## src/rtl/multicycle_controller_pkg.sv

```systemverilog
// Shared encodings for the multicycle controller: FSM states, opcode/ext
// fields and data-memory control words.
package multicycle_controller_pkg;

    typedef enum logic [2:0] {
        FETCH  = 3'd0,
        DECODE = 3'd1,
        EXEC   = 3'd2,
        MEM    = 3'd3,
        WB     = 3'd4,
        TRAP   = 3'd5
    } state_t;

    localparam logic [3:0] OPC_RTYPE = 4'b0000;
    localparam logic [3:0] OPC_MEM   = 4'b0100;
    localparam logic [3:0] OPC_CMPI  = 4'b1011;

    localparam logic [3:0] EXT_LOAD  = 4'b0000;
    localparam logic [3:0] EXT_STOR  = 4'b0100;
    localparam logic [3:0] EXT_CMP   = 4'b1011;

    localparam logic [2:0] MEMC_NONE = 3'b000;
    localparam logic [2:0] MEMC_LOAD = 3'b110;
    localparam logic [2:0] MEMC_STOR = 3'b101;

    // Opcodes that take the immediate as ALU operand B.
    function automatic logic is_imm_opcode(input logic [3:0] opc);
        case (opc)
            4'b0001, 4'b0010, 4'b0011, 4'b0101,
            4'b0110, 4'b1001, 4'b1011, 4'b1110: return 1'b1;
            default:                            return 1'b0;
        endcase
    endfunction

    // Extended R-type ALU codes (1100-1111), optionally disabled.
    function automatic logic is_ext_alu(input logic [3:0] ext);
        return (ext[3:2] == 2'b11);
    endfunction

endpackage

```

## src/rtl/multicycle_controller_decode.sv

```systemverilog
// Purely combinational classification of a latched instruction word.
module instr_decode
    import multicycle_controller_pkg::*;
#(
    parameter int ALLOW_EXT_ALU = 1
)
(
    input  logic [3:0] opcode,
    input  logic [3:0] ext,
    output logic [3:0] op,
    output logic       select_immediate,
    output logic [2:0] mem_control,
    output logic       comparison,
    output logic       is_mem,
    output logic       is_illegal
);

    // Classify opcode/ext into ALU, memory or illegal; illegal words drive no fields.
    always_comb begin
        op               = 4'b0000;
        select_immediate = 1'b0;
        mem_control      = MEMC_NONE;
        comparison       = 1'b0;
        is_mem           = 1'b0;
        is_illegal       = 1'b0;
        if (opcode == OPC_RTYPE) begin
            if ((ALLOW_EXT_ALU == 0) && is_ext_alu(ext)) begin
                is_illegal = 1'b1;
            end else begin
                op         = ext;
                comparison = (ext == EXT_CMP);
            end
        end else if (is_imm_opcode(opcode)) begin
            op               = opcode;
            select_immediate = 1'b1;
            comparison       = (opcode == OPC_CMPI);
        end else if (opcode == OPC_MEM && ext == EXT_LOAD) begin
            mem_control = MEMC_LOAD;
            is_mem      = 1'b1;
        end else if (opcode == OPC_MEM && ext == EXT_STOR) begin
            mem_control = MEMC_STOR;
            is_mem      = 1'b1;
        end else begin
            is_illegal = 1'b1;
        end
    end

endmodule

```

## src/rtl/multicycle_controller.sv

```systemverilog
// Multicycle control FSM: fetch/decode/execute with a bounded data-memory
// wait and a sticky trap state for illegal words and memory timeouts.
module multicycle_controller
    import multicycle_controller_pkg::*;
#(
    parameter int INSTR_W       = 16,
    parameter int MEM_TIMEOUT   = 15,
    parameter int ALLOW_EXT_ALU = 1
)
(
    input  logic               clk,
    input  logic               reset,
    input  logic [INSTR_W-1:0] instruction,
    input  logic               instr_valid,
    input  logic               mem_ready,
    output logic               ir_load,
    output logic               pc_en,
    output logic [3:0]         op,
    output logic               select_immediate,
    output logic [2:0]         mem_control,
    output logic               comparison,
    output logic               write_reg,
    output logic               illegal
);

    // Wait count of the last MEM cycle before a timeout trap.
    localparam logic [7:0] WAIT_LAST = 8'(MEM_TIMEOUT - 1);

    state_t             state_reg, state_next;
    logic [INSTR_W-1:0] ir_reg;
    logic [7:0]         wait_cnt_reg;

    logic [3:0] dec_op;
    logic       dec_sel;
    logic [2:0] dec_memc;
    logic       dec_cmp;
    logic       dec_is_mem;
    logic       dec_is_illegal;
    logic       mem_timeout;

    // Only the opcode and ext fields steer control; other bits are operand data.
    logic unused_ir;
    assign unused_ir = ^ir_reg;

    instr_decode #(
        .ALLOW_EXT_ALU (ALLOW_EXT_ALU)
    ) u_decode (
        .opcode           (ir_reg[15:12]),
        .ext              (ir_reg[7:4]),
        .op               (dec_op),
        .select_immediate (dec_sel),
        .mem_control      (dec_memc),
        .comparison       (dec_cmp),
        .is_mem           (dec_is_mem),
        .is_illegal       (dec_is_illegal)
    );

    assign mem_timeout = (wait_cnt_reg == WAIT_LAST);

    // State register.
    always_ff @(posedge clk) begin
        if (reset) begin
            state_reg <= FETCH;
        end else begin
            state_reg <= state_next;
        end
    end

    // Instruction register captures the word on the accepted fetch cycle.
    always_ff @(posedge clk) begin
        if (reset) begin
            ir_reg <= '0;
        end else if (state_reg == FETCH && instr_valid) begin
            ir_reg <= instruction;
        end
    end

    // Memory wait counter: zero on every MEM entry, counts cycles spent in MEM.
    always_ff @(posedge clk) begin
        if (reset || state_reg != MEM) begin
            wait_cnt_reg <= 8'd0;
        end else begin
            wait_cnt_reg <= wait_cnt_reg + 8'd1;
        end
    end

    // Next-state and output decode; memory completion wins over timeout.
    always_comb begin
        state_next       = state_reg;
        ir_load          = 1'b0;
        pc_en            = 1'b0;
        op               = 4'b0000;
        select_immediate = 1'b0;
        mem_control      = MEMC_NONE;
        comparison       = 1'b0;
        write_reg        = 1'b0;
        illegal          = 1'b0;
        case (state_reg)
            FETCH: begin
                if (instr_valid) begin
                    ir_load    = 1'b1;
                    state_next = DECODE;
                end
            end
            DECODE: begin
                op               = dec_op;
                select_immediate = dec_sel;
                comparison       = dec_cmp;
                if (dec_is_illegal) begin
                    state_next = TRAP;
                end else if (dec_is_mem) begin
                    state_next = MEM;
                end else begin
                    state_next = EXEC;
                end
            end
            EXEC: begin
                op               = dec_op;
                select_immediate = dec_sel;
                comparison       = dec_cmp;
                pc_en            = 1'b1;
                write_reg        = !dec_cmp;
                state_next       = FETCH;
            end
            MEM: begin
                op               = dec_op;
                select_immediate = dec_sel;
                comparison       = dec_cmp;
                mem_control      = dec_memc;
                if (mem_ready) begin
                    if (dec_memc == MEMC_LOAD) begin
                        state_next = WB;
                    end else begin
                        pc_en      = 1'b1;
                        state_next = FETCH;
                    end
                end else if (mem_timeout) begin
                    state_next = TRAP;
                end
            end
            WB: begin
                op               = dec_op;
                select_immediate = dec_sel;
                comparison       = dec_cmp;
                write_reg        = 1'b1;
                pc_en            = 1'b1;
                state_next       = FETCH;
            end
            TRAP: begin
                illegal = 1'b1;
            end
            default: begin
                state_next = TRAP;
            end
        endcase
    end

endmodule

```

## config.mk

```make
export PLATFORM = asap7
export DESIGN_NAME = multicycle_controller
export DESIGN_NICKNAME = d
export VERILOG_FILES = /design/src/rtl/multicycle_controller_pkg.sv /design/src/rtl/multicycle_controller_decode.sv /design/src/rtl/multicycle_controller.sv
export SDC_FILE = /design/constraint.sdc
export NUM_CORES = 1
export LEC_CHECK = 0
export BUFFER_PORTS_ARGS = -buffer_cell BUFx2_ASAP7_75t_R
export CAP_MARGIN = 20
export CORE_MARGIN = 1
export CORE_UTILIZATION = 49
export CORNER = TC
export DETAILED_ROUTE_END_ITERATION = 10
export PLACE_DENSITY = 0.73
export SLEW_MARGIN = 5
export SYNTH_ARGS = -nofsm -noshare
export SYNTH_HDL_FRONTEND = slang
export SYNTH_SLANG_ARGS = --single-unit
export TNS_END_PERCENT = 20
```

## constraint.sdc

```tcl
# times in ps, capacitances in fF
create_clock -name clk -period 230 [get_ports clk]
set_input_delay 11.5 -clock clk [delete_from_list [all_inputs] [get_ports clk]]
set_output_delay 11.5 -clock clk [all_outputs]
set_load 2 [all_outputs]
```

[Yosys cells after proc, flatten, opt, wreduce, memory -nomap -nowiden]
Memory sizes are Yosys's and may differ from the RTL's. A register that Yosys moved wholly into a read port is not among the register bits.
Cells that the tools add are included.
W data, S select, Z words.
Word-level totals
  latch bits: 0
  flip-flop bits (word level): 27
  bits in writable memories: 0
  memories kept: 1
  bits in read-only memories: 16
Operators by class
  shift operators: 0
  divide/modulo/power cells: 0
  bitwise gates (word level): 1
  $add $sub $neg: 1
  equality and inequality tests: 14
  reduce and logical (&&, ||, !) cells: 11
  muxes and demuxes: 39
  multiply operators: 0
  order comparisons: 0
Memories
  (name not given): depth 16, bits a word 1, read ports 1, clocked after memory_dff 1, write ports 0, RTL line multicycle_controller_pkg.sv:28  | case (opc)
Operator list (number)
  $mux W3: 10
  $mux W1: 21
  $mux W4: 5
  $pmux W3 S5: 1
  $eq A3 B3 Y1 const B: 3
  $add A8 B1 Y8 const B: 1
  $eq A4 B3 Y1 const B: 2
  $eq A4 B4 Y1 const B: 2
  $eq A8 B4 Y1 const B: 1
  $logic_not A4 Y1: 2
  $eq A3 B2 Y1 const B: 2
  $pmux W1 S2: 2
  $reduce_or A4 Y1: 1
  $eq A3 B1 Y1 const B: 1
  $logic_and A1 B1 Y1: 3
  $logic_not A3 Y1: 1
  $ne A3 B2 Y1 const B: 1
  $ne A3 B3 Y1 const B: 1
  $reduce_and A3 Y1: 1
  $ne A2 B2 Y1 const B: 1
  $reduce_or A2 Y1: 1
  $logic_not A1 Y1: 1
  $logic_or A1 B1 Y1: 1
  $not A1 Y1: 1

[Logic depth before layout (Yosys ltp)]
Gate-level depths: netlist of the first run.
  word-level depth: 10
  depth in mapped cells: 6
  depth with buffers taken out: 5

[By module]
From an unflattened synthesis of the first run, not the netlist that was laid out.
Second synthesis, totals
  cells, all modules: 160
  area, all modules: 18.546 um^2
Modules (own cells, without submodules)
  multicycle_controller: area each 14.784 um^2, cells each 125, times used 1, seq. area each 5.540 um^2
  instr_decode: area each 3.762 um^2, cells each 35, times used 1, seq. area each 0.000 um^2

[Worst setup path after synthesis of the first run]
Ideal clock, no wire load.
  path kind: register -> register
  start: reg wait_cnt_reg[0]
  end: reg wait_cnt_reg[7]
  setup slack: -1.1 ps
  clock period less this slack: 231.1 ps
  stages on the path, launching flop included: 5
  arrival: 214.2 ps
  library setup time: 16.9 ps
  cell sequence: DFFHQNx1 -> OR5x1 -> OR3x1 -> XOR2x2 -> AND2x2
On the way
  cells in the longest elaborated chain, start to end: 1
RTL lines
  from (decl): RTL line multicycle_controller.sv:31  | logic [7:0] wait_cnt_reg;
  from (signal assigned): RTL line multicycle_controller.sv:83  | wait_cnt_reg <= wait_cnt_reg + 8'd1;
  $add A8 B1 Y8: RTL line multicycle_controller.sv:83
No other way between the ends.
A chain may end at the register's enable or synchronous reset.

[Worst setup path after layout of the first run]
  start: reg ir_reg[12]
  end: out mem_control[0]
On the way
  cells in the longest elaborated chain, start to end: 7
RTL lines
  from (decl): RTL line multicycle_controller.sv:30  | logic [INSTR_W-1:0] ir_reg;
  from (signal assigned): RTL line multicycle_controller.sv:74  | ir_reg <= instruction;
  $eq A4 B3 Y1: RTL line multicycle_controller_decode.sv:37, multicycle_controller_decode.sv:40
  $logic_and A1 B1 Y1: RTL line multicycle_controller_decode.sv:40  | end else if (opcode == OPC_MEM && ext == EXT_STOR) begin
  $mux W3: RTL line multicycle_controller_decode.sv:40
  $mux W3: RTL line multicycle_controller_decode.sv:37  | end else if (opcode == OPC_MEM && ext == EXT_LOAD) begin
  $mux W3: RTL line multicycle_controller_decode.sv:33  | end else if (is_imm_opcode(opcode)) begin
  $mux W3 *: RTL line multicycle_controller_decode.sv:26  | if (opcode == OPC_RTYPE) begin
  $mux W3 *: RTL line multicycle_controller.sv:98  | case (state_reg)
  to (decl): RTL line multicycle_controller.sv:20  | output logic [2:0] mem_control,
Every way passes the cells marked *; elsewhere a longest branch is shown, timed or not.

==> results of run 1 <==
==> critical path, stage by stage (launching register included) <==
cell      delay [ps]
DFFHQNx1          68
AND3x1            33
AND5x2            34
AND4x2            42
AND2x4            21
BUFx6f            15
==> layout by cell type (no fill, tap or decap), types with 4 or more instances in the layout <==
cell type	instances
BUFx6f	7
OA211x2	10
BUFx2	23
OR2x2	10
INVx1	14
AND2x2	6
OA21x2	4
OR3x1	6
DFFHQNx1	18
AND3x1	12
NOR2x1	7
BUFx3	35
AO21x1	7
NAND2x1	12
==> per-layer routing <==
metal / track usage, % / up-vias / routed length [microns]
M1: - / 632 / -
M5: 1.97 / 0 / 10
M2: 14.5 / 794 / 138
M3: 15.4 / 62 / 188
M7: 0 / - / 0
M6: 0 / 0 / 0
M4: 2.00 / 16 / 22
==> cells by family (layout without fill, tap and decap cells) <==
logic type                Yosys count  after routing  share of synthesized area [%]
xor gates and xnor gates            3              3                           2.61
DFF                                20             20                           31.7
and+or+nand+nor                    70             70                           37.2
AOI/OAI and AO/OA                  31             31                           19.5
buffers and inverters              25             82                           9.03
==> layout make-up <==
| type | instances | area share, % |
|---|---|---|
| multi-input cells | 104 | 44.9 |
| inverters | 16 | 2.92 |
| clock buffers | 4 | 1.34 |
| repair buffers | 62 | 22.2 |
| well taps | 44 | 5.14 |
| flip-flops and latches | 20 | 23.5 |
==> worst paths after layout <==
| check | startpoint | end |
|---|---|---|
| max | ir_reg[12] | mem_control[0] |
| min | instr_valid | state_reg[0] |
| max reg2reg | state_reg[1] | ir_reg[4] |
| min reg2reg | wait_cnt_reg[6] | wait_cnt_reg[6] |
==> synthesized netlist by cell type <==
cell type	count
DFFHQNx1	20
INVx1	15
NAND2x1	14
AND3x1	12
OA211x2	10
OR2x2	10
AO21x1	7
NOR2x1	7
AND2x2	6
OR3x1	6
BUFx3	5
OA21x2	4
BUFx6f	3
OAI22x1	3
OR5x1	3
AND2x4	2
AND4x1	2
AND4x2	2
AND5x1	2
AOI21x1	2
OAI21x1	2
XOR2x2	2
AND5x2	1
AO32x1	1
AOI211x1	1
AOI221x1	1
BUFx2	1
INVx2	1
NAND3x1	1
NOR3x1	1
OR4x1	1
XNOR2x2	1
==> repair_timing <==
| item | in CTS | in global routing |
|---|---|---|
| hold buffers | 4 | 0 |
| setup buffers | 9 | 0 |
| pin swaps | 15 | 9 |
| gates resized for setup | 19 | 3 |
| endpoints found under the hold margin | 3 | 0 |
| setup endpoints to repair | 18 | 23 |
==> power groups by stage <==
stage / logic, mW / clock network (mW) / registers, mW
finish: 0.343 / 0.0532 / 0.164
CTS: 0.340 / 0.0539 / 0.164
global placement: 0.282 / 0 / 0.173
floorplan: 0.224 / 0 / 0.159
global route: 0.358 / 0.0566 / 0.166
detailed placement: 0.285 / 0 / 0.174
==> results by group, run 1 <==
Clock tree
  • Clock Tree Buf Depth: 2
  • Clock latency on the worst-skew pair: 47 ps
  • Reg clk slew, reported paths: approximately 35 ps
  • CTS tree: built
  • Root buffer cell: BUFx2
  • H-tree depth: 1
  • Sink Count: 20
  • Num CTS Buffers: 3

STA
  • Max_slew headroom: 78.6%
  • TNS Setup: -545 ps
  • Fmax: 3670 MHz
  • Unrepaired setup endpoints after global routing: yes
  • WHS: 1.80 ps
  • Final min period: about 270 ps
  • Final setup viols: 21
  • Worst-margin pin slew: between 60 and 70 ps
  • Clock skew: roughly 3.7 ps
  • Final Hold Fails: 0
  • Fin. max-slew vios: 0
  • Final period util: 118%
  • Final worst setup slack: -42.2 ps

Layout
  • Fin cells: 250
  • Diode count: 0
  • Area of the multi-input gates: 11.2 sq um
  • Register Area: 5.86 sq um
  • Area Growth Syn to Fin: 35.6%
  • Layout Utilization: 69.4%
  • Fill count: approximately 180
  • Final Net Count: 227
  • Share of cells above drive strength 1: 53.9%
  • Finished Cell Area: 24.9 sq um

Die
  • Core Footprint: 35.9 sq um
  • Starting Density: around half
  • Num ports: 33
  • Full die area: 66.0 sq um
  • Rows: 22
  • Die Height: 8.13 microns
  • Chip Width: 8.13 microns

Pwr
  • Design Power: 560 uW
  • Internal power: 351 uW
  • Clk pwr share: 9.5%
  • P_leak: 25.2 nW
  • Logic pwr share: 61.2%
  • Maximum vdd drop: 7.16 mV
  • Switching Fraction: 37.4%
  • Power Dens Cells: 22,400 mW/mm^2
  • Psw: 209 uW
  • Seq pwr share: about 29%

Placement
  • GPL Wtd Cong: about 0.5
  • Post-place instance area: 22.8 sq um
  • Dpl cells: 233
  • Post-Place Setup Slack: -5.68 ps
  • I/O Buffers: 24
  • DP HPWL: 290 microns

Routing
  • Routed Antenna Nets: 0
  • DR vias: 1,504
  • Drt pass-1 iters: 2
  • Vias per cell: approximately 6
  • Starting DRC count in detailed routing: 15
  • DRC viols: 0
  • Average wire per standard cell: 1.44 microns
  • Total wire length: approximately 360 microns

Logic synthesis
  • Flops & latches, synth: 20
  • Area share of the largest cell type after synthesis: 31.7%
  • Net count after synthesis: 169
  • Yosys cell types: 32
  • Syn Area/Cell: 0.123 sq um
  • Synth top area cells: DFFHQNx1 32%, NAND2x1 6.7%, OA211x2 6.3%
  • Synth Warn #: 1
  • Sequential share of the synthesized area: 31.7%
  • Gate Count Post-Synth: 149
  • Netlist Area Pre-Place: 18.4 sq um
  • Synth area leader: DFFHQNx1

Setup path
  • Crit path launch type: register
  • Largest fanout on the critical path: 4
  • R2R depth: 7
  • Critical Path Sink Type: output port
  • CP arrival: 261 ps
  • Crit Path Class: register to output port
  • Reg2reg setup slack: -14 ps
  • Critical path data required time: 219 ps

Min path
  • Hold Crit Depth: 4
  • Hold crit path type: input port to register

Global route
  • First-pass GRT wire length: 621 microns
  • Largest net degree at the start of global routing: 13
  • Vias in the first global route: 1,486
  • Total track usage: a little over 7%
  • GR Overflow Total: 0

Status
  • Status: finished, violations left
  • Violated checks: setup timing

Run
  • Max-Cap Viols: 0
No activity file was read; power rests on OpenSTA's default activity.
==> run 2: changes to the inputs <==
--- a/config.mk
+++ b/config.mk
@@ -15,5 +15,7 @@
 export SLEW_MARGIN = 5
 export SYNTH_ARGS = -nofsm -noshare
 export SYNTH_HDL_FRONTEND = slang
+export SYNTH_HIERARCHICAL = 1
+export SYNTH_MINIMUM_KEEP_SIZE = 0
 export SYNTH_SLANG_ARGS = --single-unit
 export TNS_END_PERCENT = 20
==> run 2 against run 1 <==
Against the previous run: the run still ends with setup timing unresolved; sequential power fell by 20%; register-to-register slack got worse by 32 ps; sequential share of layout area fell by 1.7 points; total power fell by 20%; via count rose by 5.4%; cell count rose by 6.8%.
==> results by group, run 2 <==
Status
  • Violated checks: setup timing (unchanged)
  • Status: finished, violations left (unchanged)

Global route
  • Total track usage: 6.94% (was 7.05%)
  • GR Overflow Total: 0 (unchanged)
  • Largest net degree at the start of global routing: 12 (was 13)
  • M2 usage: 15.8% (was 14.5%)
  • GR M3 Demand/Resource: 13.6% (was 15.4%)
  • GRT M4 Usage: 1.80% (was 2.00%)
  • Busiest grt layer: M2 (was M3)
  • Vias in the first global route: 1,530 (was 1,486)
  • First-pass GRT wire length: 618 microns (was 621 microns)

Placement
  • GPL Wtd Cong: 0.486 (was 0.507)
  • Post-place instance area: 23.4 sq um (was 22.8 sq um)
  • Post-Place Setup Slack: -49.6 ps (was -5.68 ps)
  • I/O Buffers: 24 (unchanged)
  • DP HPWL: 292 microns (was 290 microns)

STA
  • Final Hold Fails: 0 (unchanged)
  • Max_slew headroom: 81.2% (was 78.6%)
  • Final setup viols: 17 (was 21)
  • WHS: 4.32 ps (was 1.80 ps)
  • Unrepaired setup endpoints after global routing: yes (unchanged)
  • Fin. max-slew vios: 0 (unchanged)
  • Worst-margin pin slew: 60.1 ps (was 68.5 ps)
  • Final period util: 138% (was 118%)
  • Final min period: 318 ps (was 272 ps)
  • Final worst setup slack: -87.7 ps (was -42.2 ps)
  • Clock skew: 3.81 ps (was 3.74 ps)
  • Fmax: 3150 MHz (was 3670 MHz)

Setup path
  • Crit path launch type: register (unchanged)
  • Largest fanout on the critical path: 5 (was 4)
  • Reg2reg setup slack: -47 ps (was -14 ps)
  • Critical Path Sink Type: output port (unchanged)
  • Critical path data required time: 219 ps (about the same)
  • Crit Path Class: register to output port (unchanged)
  • CP arrival: 306 ps (was 261 ps)

Logic synthesis
  • Most common flop cell mapped by yosys: DFFHQNx1 (unchanged)
  • Syn Area/Cell: 0.116 sq um (was 0.123 sq um)
  • Area share of the largest cell type after synthesis: 29.9% (was 31.7%)
  • Sequential share of the synthesized area: 29.9% (was 31.7%)
  • Gate Count Post-Synth: 160 (was 149)
  • Count leader, synth: INVx1 (was DFFHQNx1)
  • Flops & latches, synth: 19 (was 20)
  • Net count after synthesis: 180 (was 169)
  • Synth area leader: DFFHQNx1 (unchanged)
  • Top post-synthesis cells by count: 25 x INVx1, 19 x DFFHQNx1, 15 x AO21x1, 14 x AND3x1 (was 20 x DFFHQNx1, 15 x INVx1, 14 x NAND2x1, 12 x AND3x1)
  • Netlist Area Pre-Place: 18.5 sq um (was 18.4 sq um)
  • Yosys cell types: 30 (was 32)
  • Synth async-reset ratio: 0% (unchanged)
  • Synth Warn #: 33 (was 1)
  • Synth top area cells: DFFHQNx1 30%, AO21x1 7.1%, OA211x2 6.9% (was DFFHQNx1 32%, NAND2x1 6.7%, OA211x2 6.3%)

Pwr
  • Design Power: 445 uW (was 560 uW)
  • Power Dens Cells: 17,400 mW/mm^2 (was 22,400 mW/mm^2)
  • P_leak: 26.3 nW (was 25.2 nW)
  • Maximum vdd drop: 5.26 mV (was 7.16 mV)

Clock tree
  • CTS tree: built (unchanged)
  • H-tree depth: 1 (unchanged)
  • Reg clk slew, reported paths: 34 ps (was 35 ps)
  • Num CTS Buffers: 3 (unchanged)
  • Root buffer cell: BUFx2 (unchanged)
  • Clock latency on the worst-skew pair: 46 ps (was 47 ps)
  • Clock Tree Buf Depth: 2 (unchanged)
  • Sink Count: 19 (was 20)

Layout
  • Layout Utilization: 70.6% (was 69.4%)
  • Finished Cell Area: 25.6 sq um (was 24.9 sq um)
  • Area Growth Syn to Fin: 37.9% (was 35.6%)
  • Register Area: 5.58 sq um (was 5.86 sq um)
  • Fill count: 201 (was 175)
  • Most common cell after layout, fill and taps aside: BUFx3 (unchanged)
  • Final Net Count: 244 (was 227)
  • Share of cells above drive strength 1: 55.2% (was 53.9%)
  • Area of the multi-input gates: 11.4 sq um (was 11.2 sq um)
  • Diode count: 0 (unchanged)
  • Commonest non-fill, non-tap cells in the layout: 36 x BUFx3, 31 x BUFx2, 20 x INVx1 (was 35 x BUFx3, 23 x BUFx2, 18 x DFFHQNx1)

Routing
  • Average wire per standard cell: 1.37 microns (was 1.44 microns)
  • Drt pass-1 iters: 2 (unchanged)
  • Starting DRC count in detailed routing: 31 (was 15)
  • Routed Antenna Nets: 0 (unchanged)
  • DR vias: 1,585 (was 1,504)
  • Total wire length: 365 microns (was 359 microns)
  • DRC viols: 0 (unchanged)
  • Vias per cell: 5.94 (was 6.02)

Min path
  • Hold crit path type: input port to register (unchanged)

Die
  • Chip Width: 8.15 microns (was 8.13 microns)
  • Rows: 22 (unchanged)
  • Die Height: 8.15 microns (was 8.13 microns)
  • Starting Density: 51.2% (about the same)
  • Full die area: 66.5 sq um (was 66.0 sq um)
  • Num ports: 33 (unchanged)
  • Core Footprint: 36.2 sq um (was 35.9 sq um)

Run
  • Max-Cap Viols: 0 (unchanged)
-- run 2: metrics by stage --
step           setup TNS [ps]  std cells
3_3_place_gp             -140        249
4_1_cts                  -663        264
5_1_grt                  -843        267
6_report                 -705        267
2_1_floorplan            -137        160
3_5_place_dp             -162        249
-- run 2: cells by family (layout without fill, tap and decap cells) --
family / Yosys count / in the layout / synth area share (%)
simple gates: 63 / 63 / 32.7
buf+inv: 34 / 97 / 10.5
compound gates: 41 / 41 / 24.4
flops: 19 / 19 / 29.9
xor+xnor: 3 / 3 / 2.59
-- run 2: routing by layer --
metal / up-vias / routed length, microns
M1: 670 / -
M2: 825 / 148
M3: 78 / 172
M4: 12 / 30
M5: 0 / 14
M6: 0 / 0
M7: - / 0
-- run 2: path summary, 6_finish.rpt --
path | startpoint | endpoint | cells past startpoint
worst min register to register | wait_cnt_reg[4] | wait_cnt_reg[4] | 3
worst max-delay path | ir_reg[12] | pc_en | 10
worst max register to register | ir_reg[12] | state_reg[2] | 9
worst min-delay path | reset | state_reg[2] | 4
-- run 2: where the power goes --
group          switching (mW)  internal (mW)
Combinational           0.115          0.136
Clock                  0.0303         0.0317
Sequential             0.0117          0.120
-- run 2: cell type report --
class,instances,share of cell area [%]
tap,44,5.02
inverter,25,4.62
multi-input combinational,107,44.4
timing repair buffer,68,22.5
clock buffer,4,1.65
sequential,19,21.8
-- run 2: timing repair --
item                                   4_1_cts  5_1_grt
hold buffers                                10        0
setup buffers                                1        4
pin swaps                                    5        7
endpoints found under the hold margin        9        0
setup endpoints to repair                   17       17
gates resized for setup                     12       11
-- run 2: worst max-delay path, stage by stage (launching register included) --
cell and delay [ps]:
DFFHQNx1 60, INVx2 15, NOR3x2 15, AND4x2 43, AND2x4 23, INVx2 6, OR3x1 30, AOI21x1 13
OR3x1 21, OAI21x1 11, BUFx3 21
==> run 3: changes to the inputs <==
--- a/config.mk
+++ b/config.mk
@@ -5,13 +5,14 @@
 export SDC_FILE = /design/constraint.sdc
 export NUM_CORES = 1
 export LEC_CHECK = 0
+export ABC_AREA = 1
 export BUFFER_PORTS_ARGS = -buffer_cell BUFx2_ASAP7_75t_R
 export CAP_MARGIN = 20
 export CORE_MARGIN = 1
-export CORE_UTILIZATION = 49
+export CORE_UTILIZATION = 50
 export CORNER = TC
 export DETAILED_ROUTE_END_ITERATION = 10
-export PLACE_DENSITY = 0.73
+export PLACE_DENSITY = 0.74
 export SLEW_MARGIN = 5
 export SYNTH_ARGS = -nofsm -noshare
 export SYNTH_HDL_FRONTEND = slang
==> run 3 against run 2 <==
Against the previous run: the run still ends with setup timing unresolved; synthesized cell count grew 9.4%; sequential share of layout area decreased by 1.9 points; die area grew 6.4%; maximum frequency grew 7.7%; clock-buffer cell count unchanged; critical path type unchanged; critical endpoint unchanged.
==> results by group, run 3 <==
Status
  • Status: finished, violations left (unchanged)
  • Violated checks: setup timing (unchanged)

Layout
  • Area of the multi-input gates: 12.7 sq um (was 11.4 sq um)
  • Final Net Count: 266 (was 244)
  • Layout Utilization: 70.7% (was 70.6%)
  • Share of cells above drive strength 1: 58.4% (was 55.2%)
  • Fill count: 216 (was 201)
  • Register Area: 5.57 sq um (was 5.58 sq um)
  • Diode count: 0 (unchanged)
  • Fin cells: 291 (was 267)
  • Area Growth Syn to Fin: 36.3% (was 37.9%)
  • Commonest non-fill, non-tap cells in the layout: 33 x BUFx3, 32 x BUFx2, 22 x INVx1, 22 x OA21x2, 17 x DFFHQNx1 (was 36 x BUFx3, 31 x BUFx2, 20 x INVx1)
  • Most common cell after layout, fill and taps aside: BUFx3 (unchanged)
  • Finished Cell Area: 28.0 sq um (was 25.6 sq um)

Pwr
  • Power Dens Cells: 24,500 mW/mm^2 (was 17,400 mW/mm^2)
  • P_leak: 28.6 nW (was 26.3 nW)
  • Maximum vdd drop: 6.96 mV (was 5.26 mV)

Run
  • Max-Cap Viols: 0 (unchanged)

Clock tree
  • Num CTS Buffers: 3 (unchanged)
  • H-tree depth: 1 (unchanged)
  • Clock Tree Buf Depth: 2 (unchanged)
  • Root buffer cell: BUFx2 (unchanged)
  • Reg clk slew, reported paths: 34 ps (about the same)
  • CTS tree: built (unchanged)
  • Clock latency on the worst-skew pair: 46 ps (about the same)
  • Sink Count: 19 (unchanged)

Global route
  • First-pass GRT wire length: 638 microns (was 618 microns)
  • GR M3 Demand/Resource: 16.1% (was 13.6%)
  • Busiest grt layer: M3 (was M2)
  • GRT M4 Usage: 1.56% (was 1.80%)
  • GR Overflow Total: 0 (unchanged)
  • Vias in the first global route: 1,599 (was 1,530)
  • M2 usage: 13.9% (was 15.8%)
  • Largest net degree at the start of global routing: 12 (unchanged)
  • Total track usage: 6.99% (was 6.94%)

Routing
  • Drt pass-1 iters: 2 (unchanged)
  • Starting DRC count in detailed routing: 8 (was 31)
  • DR vias: 1,533 (was 1,585)
  • DRC viols: 0 (unchanged)
  • Total wire length: 360 microns (was 365 microns)
  • Routed Antenna Nets: 0 (unchanged)
  • Average wire per standard cell: 1.24 microns (was 1.37 microns)
  • Vias per cell: 5.27 (was 5.94)

Logic synthesis
  • Netlist Area Pre-Place: 20.5 sq um (was 18.5 sq um)
  • Synth area leader: DFFHQNx1 (unchanged)
  • Flops & latches, synth: 19 (unchanged)
  • Synth async-reset ratio: 0% (unchanged)
  • Synth Warn #: 33 (unchanged)
  • Xor/xnor share of the synthesized area: 0.781% (was 2.59%)
  • Syn Area/Cell: 0.117 sq um (was 0.116 sq um)
  • Synth top area cells: DFFHQNx1 27%, OA21x2 11%, NOR2x2 7.8% (was DFFHQNx1 30%, AO21x1 7.1%, OA211x2 6.9%)
  • Most common flop cell mapped by yosys: DFFHQNx1 (unchanged)
  • Top post-synthesis cells by count: 28 x INVx1, 22 x OA21x2, 19 x DFFHQNx1, 16 x NOR2x1, 13 x NAND2x1 (was 25 x INVx1, 19 x DFFHQNx1, 15 x AO21x1, 14 x AND3x1)
  • Count leader, synth: INVx1 (unchanged)
  • Simple-Gate Fraction of Synth Area: 38.4% (was 32.7%)
  • Sequential share of the synthesized area: 27.0% (was 29.9%)
  • Gate Count Post-Synth: 175 (was 160)
  • Area share of the largest cell type after synthesis: 27.0% (was 29.9%)
  • Yosys cell types: 27 (was 30)
  • Net count after synthesis: 195 (was 180)
  • Post-synthesis compound-gate area fraction: 22.6% (was 24.4%)
  • Largest family of logic cells by synthesized area: simple AND/OR/NAND/NOR gates (unchanged)
  • Post-synthesis adder-cell area fraction: 0% (unchanged)

STA
  • Final worst setup slack: -65.0 ps (was -87.7 ps)
  • Fin. max-slew vios: 0 (unchanged)
  • TNS Setup: -624 ps (was -705 ps)
  • Worst-margin pin slew: 71.4 ps (was 60.1 ps)
  • Unrepaired setup endpoints after global routing: yes (unchanged)
  • WHS: 2.38 ps (was 4.32 ps)
  • Final Hold Fails: 0 (unchanged)
  • Fmax: 3390 MHz (was 3150 MHz)
  • Final period util: 128% (was 138%)
  • Max_slew headroom: 77.7% (was 81.2%)
  • Final setup viols: 15 (was 17)
  • Final min period: 295 ps (was 318 ps)
  • Clock skew: 4.19 ps (was 3.81 ps)

Die
  • Die Height: 8.41 microns (was 8.15 microns)
  • Rows: 23 (was 22)
  • Starting Density: 51.9% (was 51.2%)
  • Num ports: 33 (unchanged)
  • Chip Width: 8.41 microns (was 8.15 microns)
  • Core Footprint: 39.6 sq um (was 36.2 sq um)
  • Full die area: 70.7 sq um (was 66.5 sq um)

Setup path
  • Crit path launch type: register (unchanged)
  • R2R Path End: state_reg[2] (unchanged)
  • Reg2reg setup slack: -53 ps (was -47 ps)
  • Crit Path Class: register to output port (unchanged)
  • R2R depth: 14 (was 9)
  • Worst Setup SP: ir_reg[14] (was ir_reg[12])
  • Critical Path Sink Type: output port (unchanged)
  • CP arrival: 284 ps (was 306 ps)
  • FF-to-FF Start: ir_reg[14] (was ir_reg[12])
  • Largest fanout on the critical path: 4 (was 5)
  • Critical path data required time: 219 ps (about the same)

Placement
  • DP HPWL: 309 microns (was 292 microns)
  • Dpl cells: 271 (was 249)
  • Post-place instance area: 26.1 sq um (was 23.4 sq um)
  • GPL Wtd Cong: 0.505 (was 0.486)
  • I/O Buffers: 24 (unchanged)

Min path
  • Hold EP: state_reg[0] (was state_reg[2])
  • Hold Crit Depth: 4 (unchanged)
  • Worst Hold Launch: instr_valid (was reset)
  • Hold crit path type: input port to register (unchanged)
==> run 3: changes by cell type in the layout (fill, tap and decap cells not counted), sizes merged, moves of 3 or more <==
| cell | previous run | this run |
|---|---|---|
| OA211 | 11 | 0 |
| AO21 | 15 | 4 |
| OR4 | 3 | 0 |
| OA21 | 4 | 22 |
| AND3 | 15 | 5 |
| AND2 | 14 | 8 |
| INV | 25 | 36 |
| NAND2 | 11 | 22 |
| AND4 | 3 | 0 |
| NOR2 | 3 | 27 |
| OAI21 | 3 | 11 |
==> run 3: what timing repair did <==
item / CTS / global route
endpoints found under the hold margin: 11 / 0
hold buffers: 11 / 0
endpoints found under the setup margin: 14 / 15
setup buffers: 3 / 2
pin swaps: 5 / 3
resized for setup: 10 / 1
==> run 3: kinds of logic after synthesis <==
group,after synthesis
simple gates,73
flops,19
compound gates,43
buf+inv,39
xor+xnor,1
==> run 3: final cells by class <==
class / count / share of cell area, %
Multi-Input combinational cell: 117 / 45.4
Timing Repair Buffer: 69 / 21.5
Sequential cell: 19 / 19.9
Inverter: 36 / 6.93
Tap cell: 46 / 4.79
Clock buffer: 4 / 1.51
==> run 3: per-layer routing <==
layer	up-vias	wire [microns]	share of wire, %
M1	684	-	-
M2	788	137	38
M3	48	190	53
M4	13	20	5.6
M5	0	10	2.8
M6	0	0	0
M7	-	0	0
==> run 3: worst max path at each step <==
| stage | end | slack (ps) | cells after the start |
|---|---|---|---|
| finish | pc_en | -65 | 11 |
| global route | pc_en | -75 | 11 |
| CTS | pc_en | -64 | 11 |
| detailed placement | state_reg[2] | -24 | 12 |
| global placement | state_reg[2] | -17 | 12 |
| floorplan | state_reg[2] | -22 | 12 |
==> run 3: worst max-delay path, stage by stage, from the launching register on <==
cell      delay [ps]
DFFHQNx1          60
INVx2             19
INVx5             12
NOR2x2            11
NAND2x2           17
NOR2x2            15
AND2x4            22
INVx3              7
NAND2x1            7
OA21x2            24
AO21x1            22
BUFx3             20
==> run 3: report_power, final <==
part	switching [mW]	total, mW	internal, mW
Clock	0.0306	0.0623	0.0317
Sequential	0.0192	0.157	0.137
Combinational	0.246	0.468	0.221
==> run 3: stage by stage <==
step / power (mW) / setup WS (ps)
global route: 0.710 / -74.8
finish: 0.687 / -65.0
detailed placement: 0.609 / -24.0
global placement: 0.601 / -17.5
CTS: 0.684 / -64.1
floorplan: 0.492 / -22.2
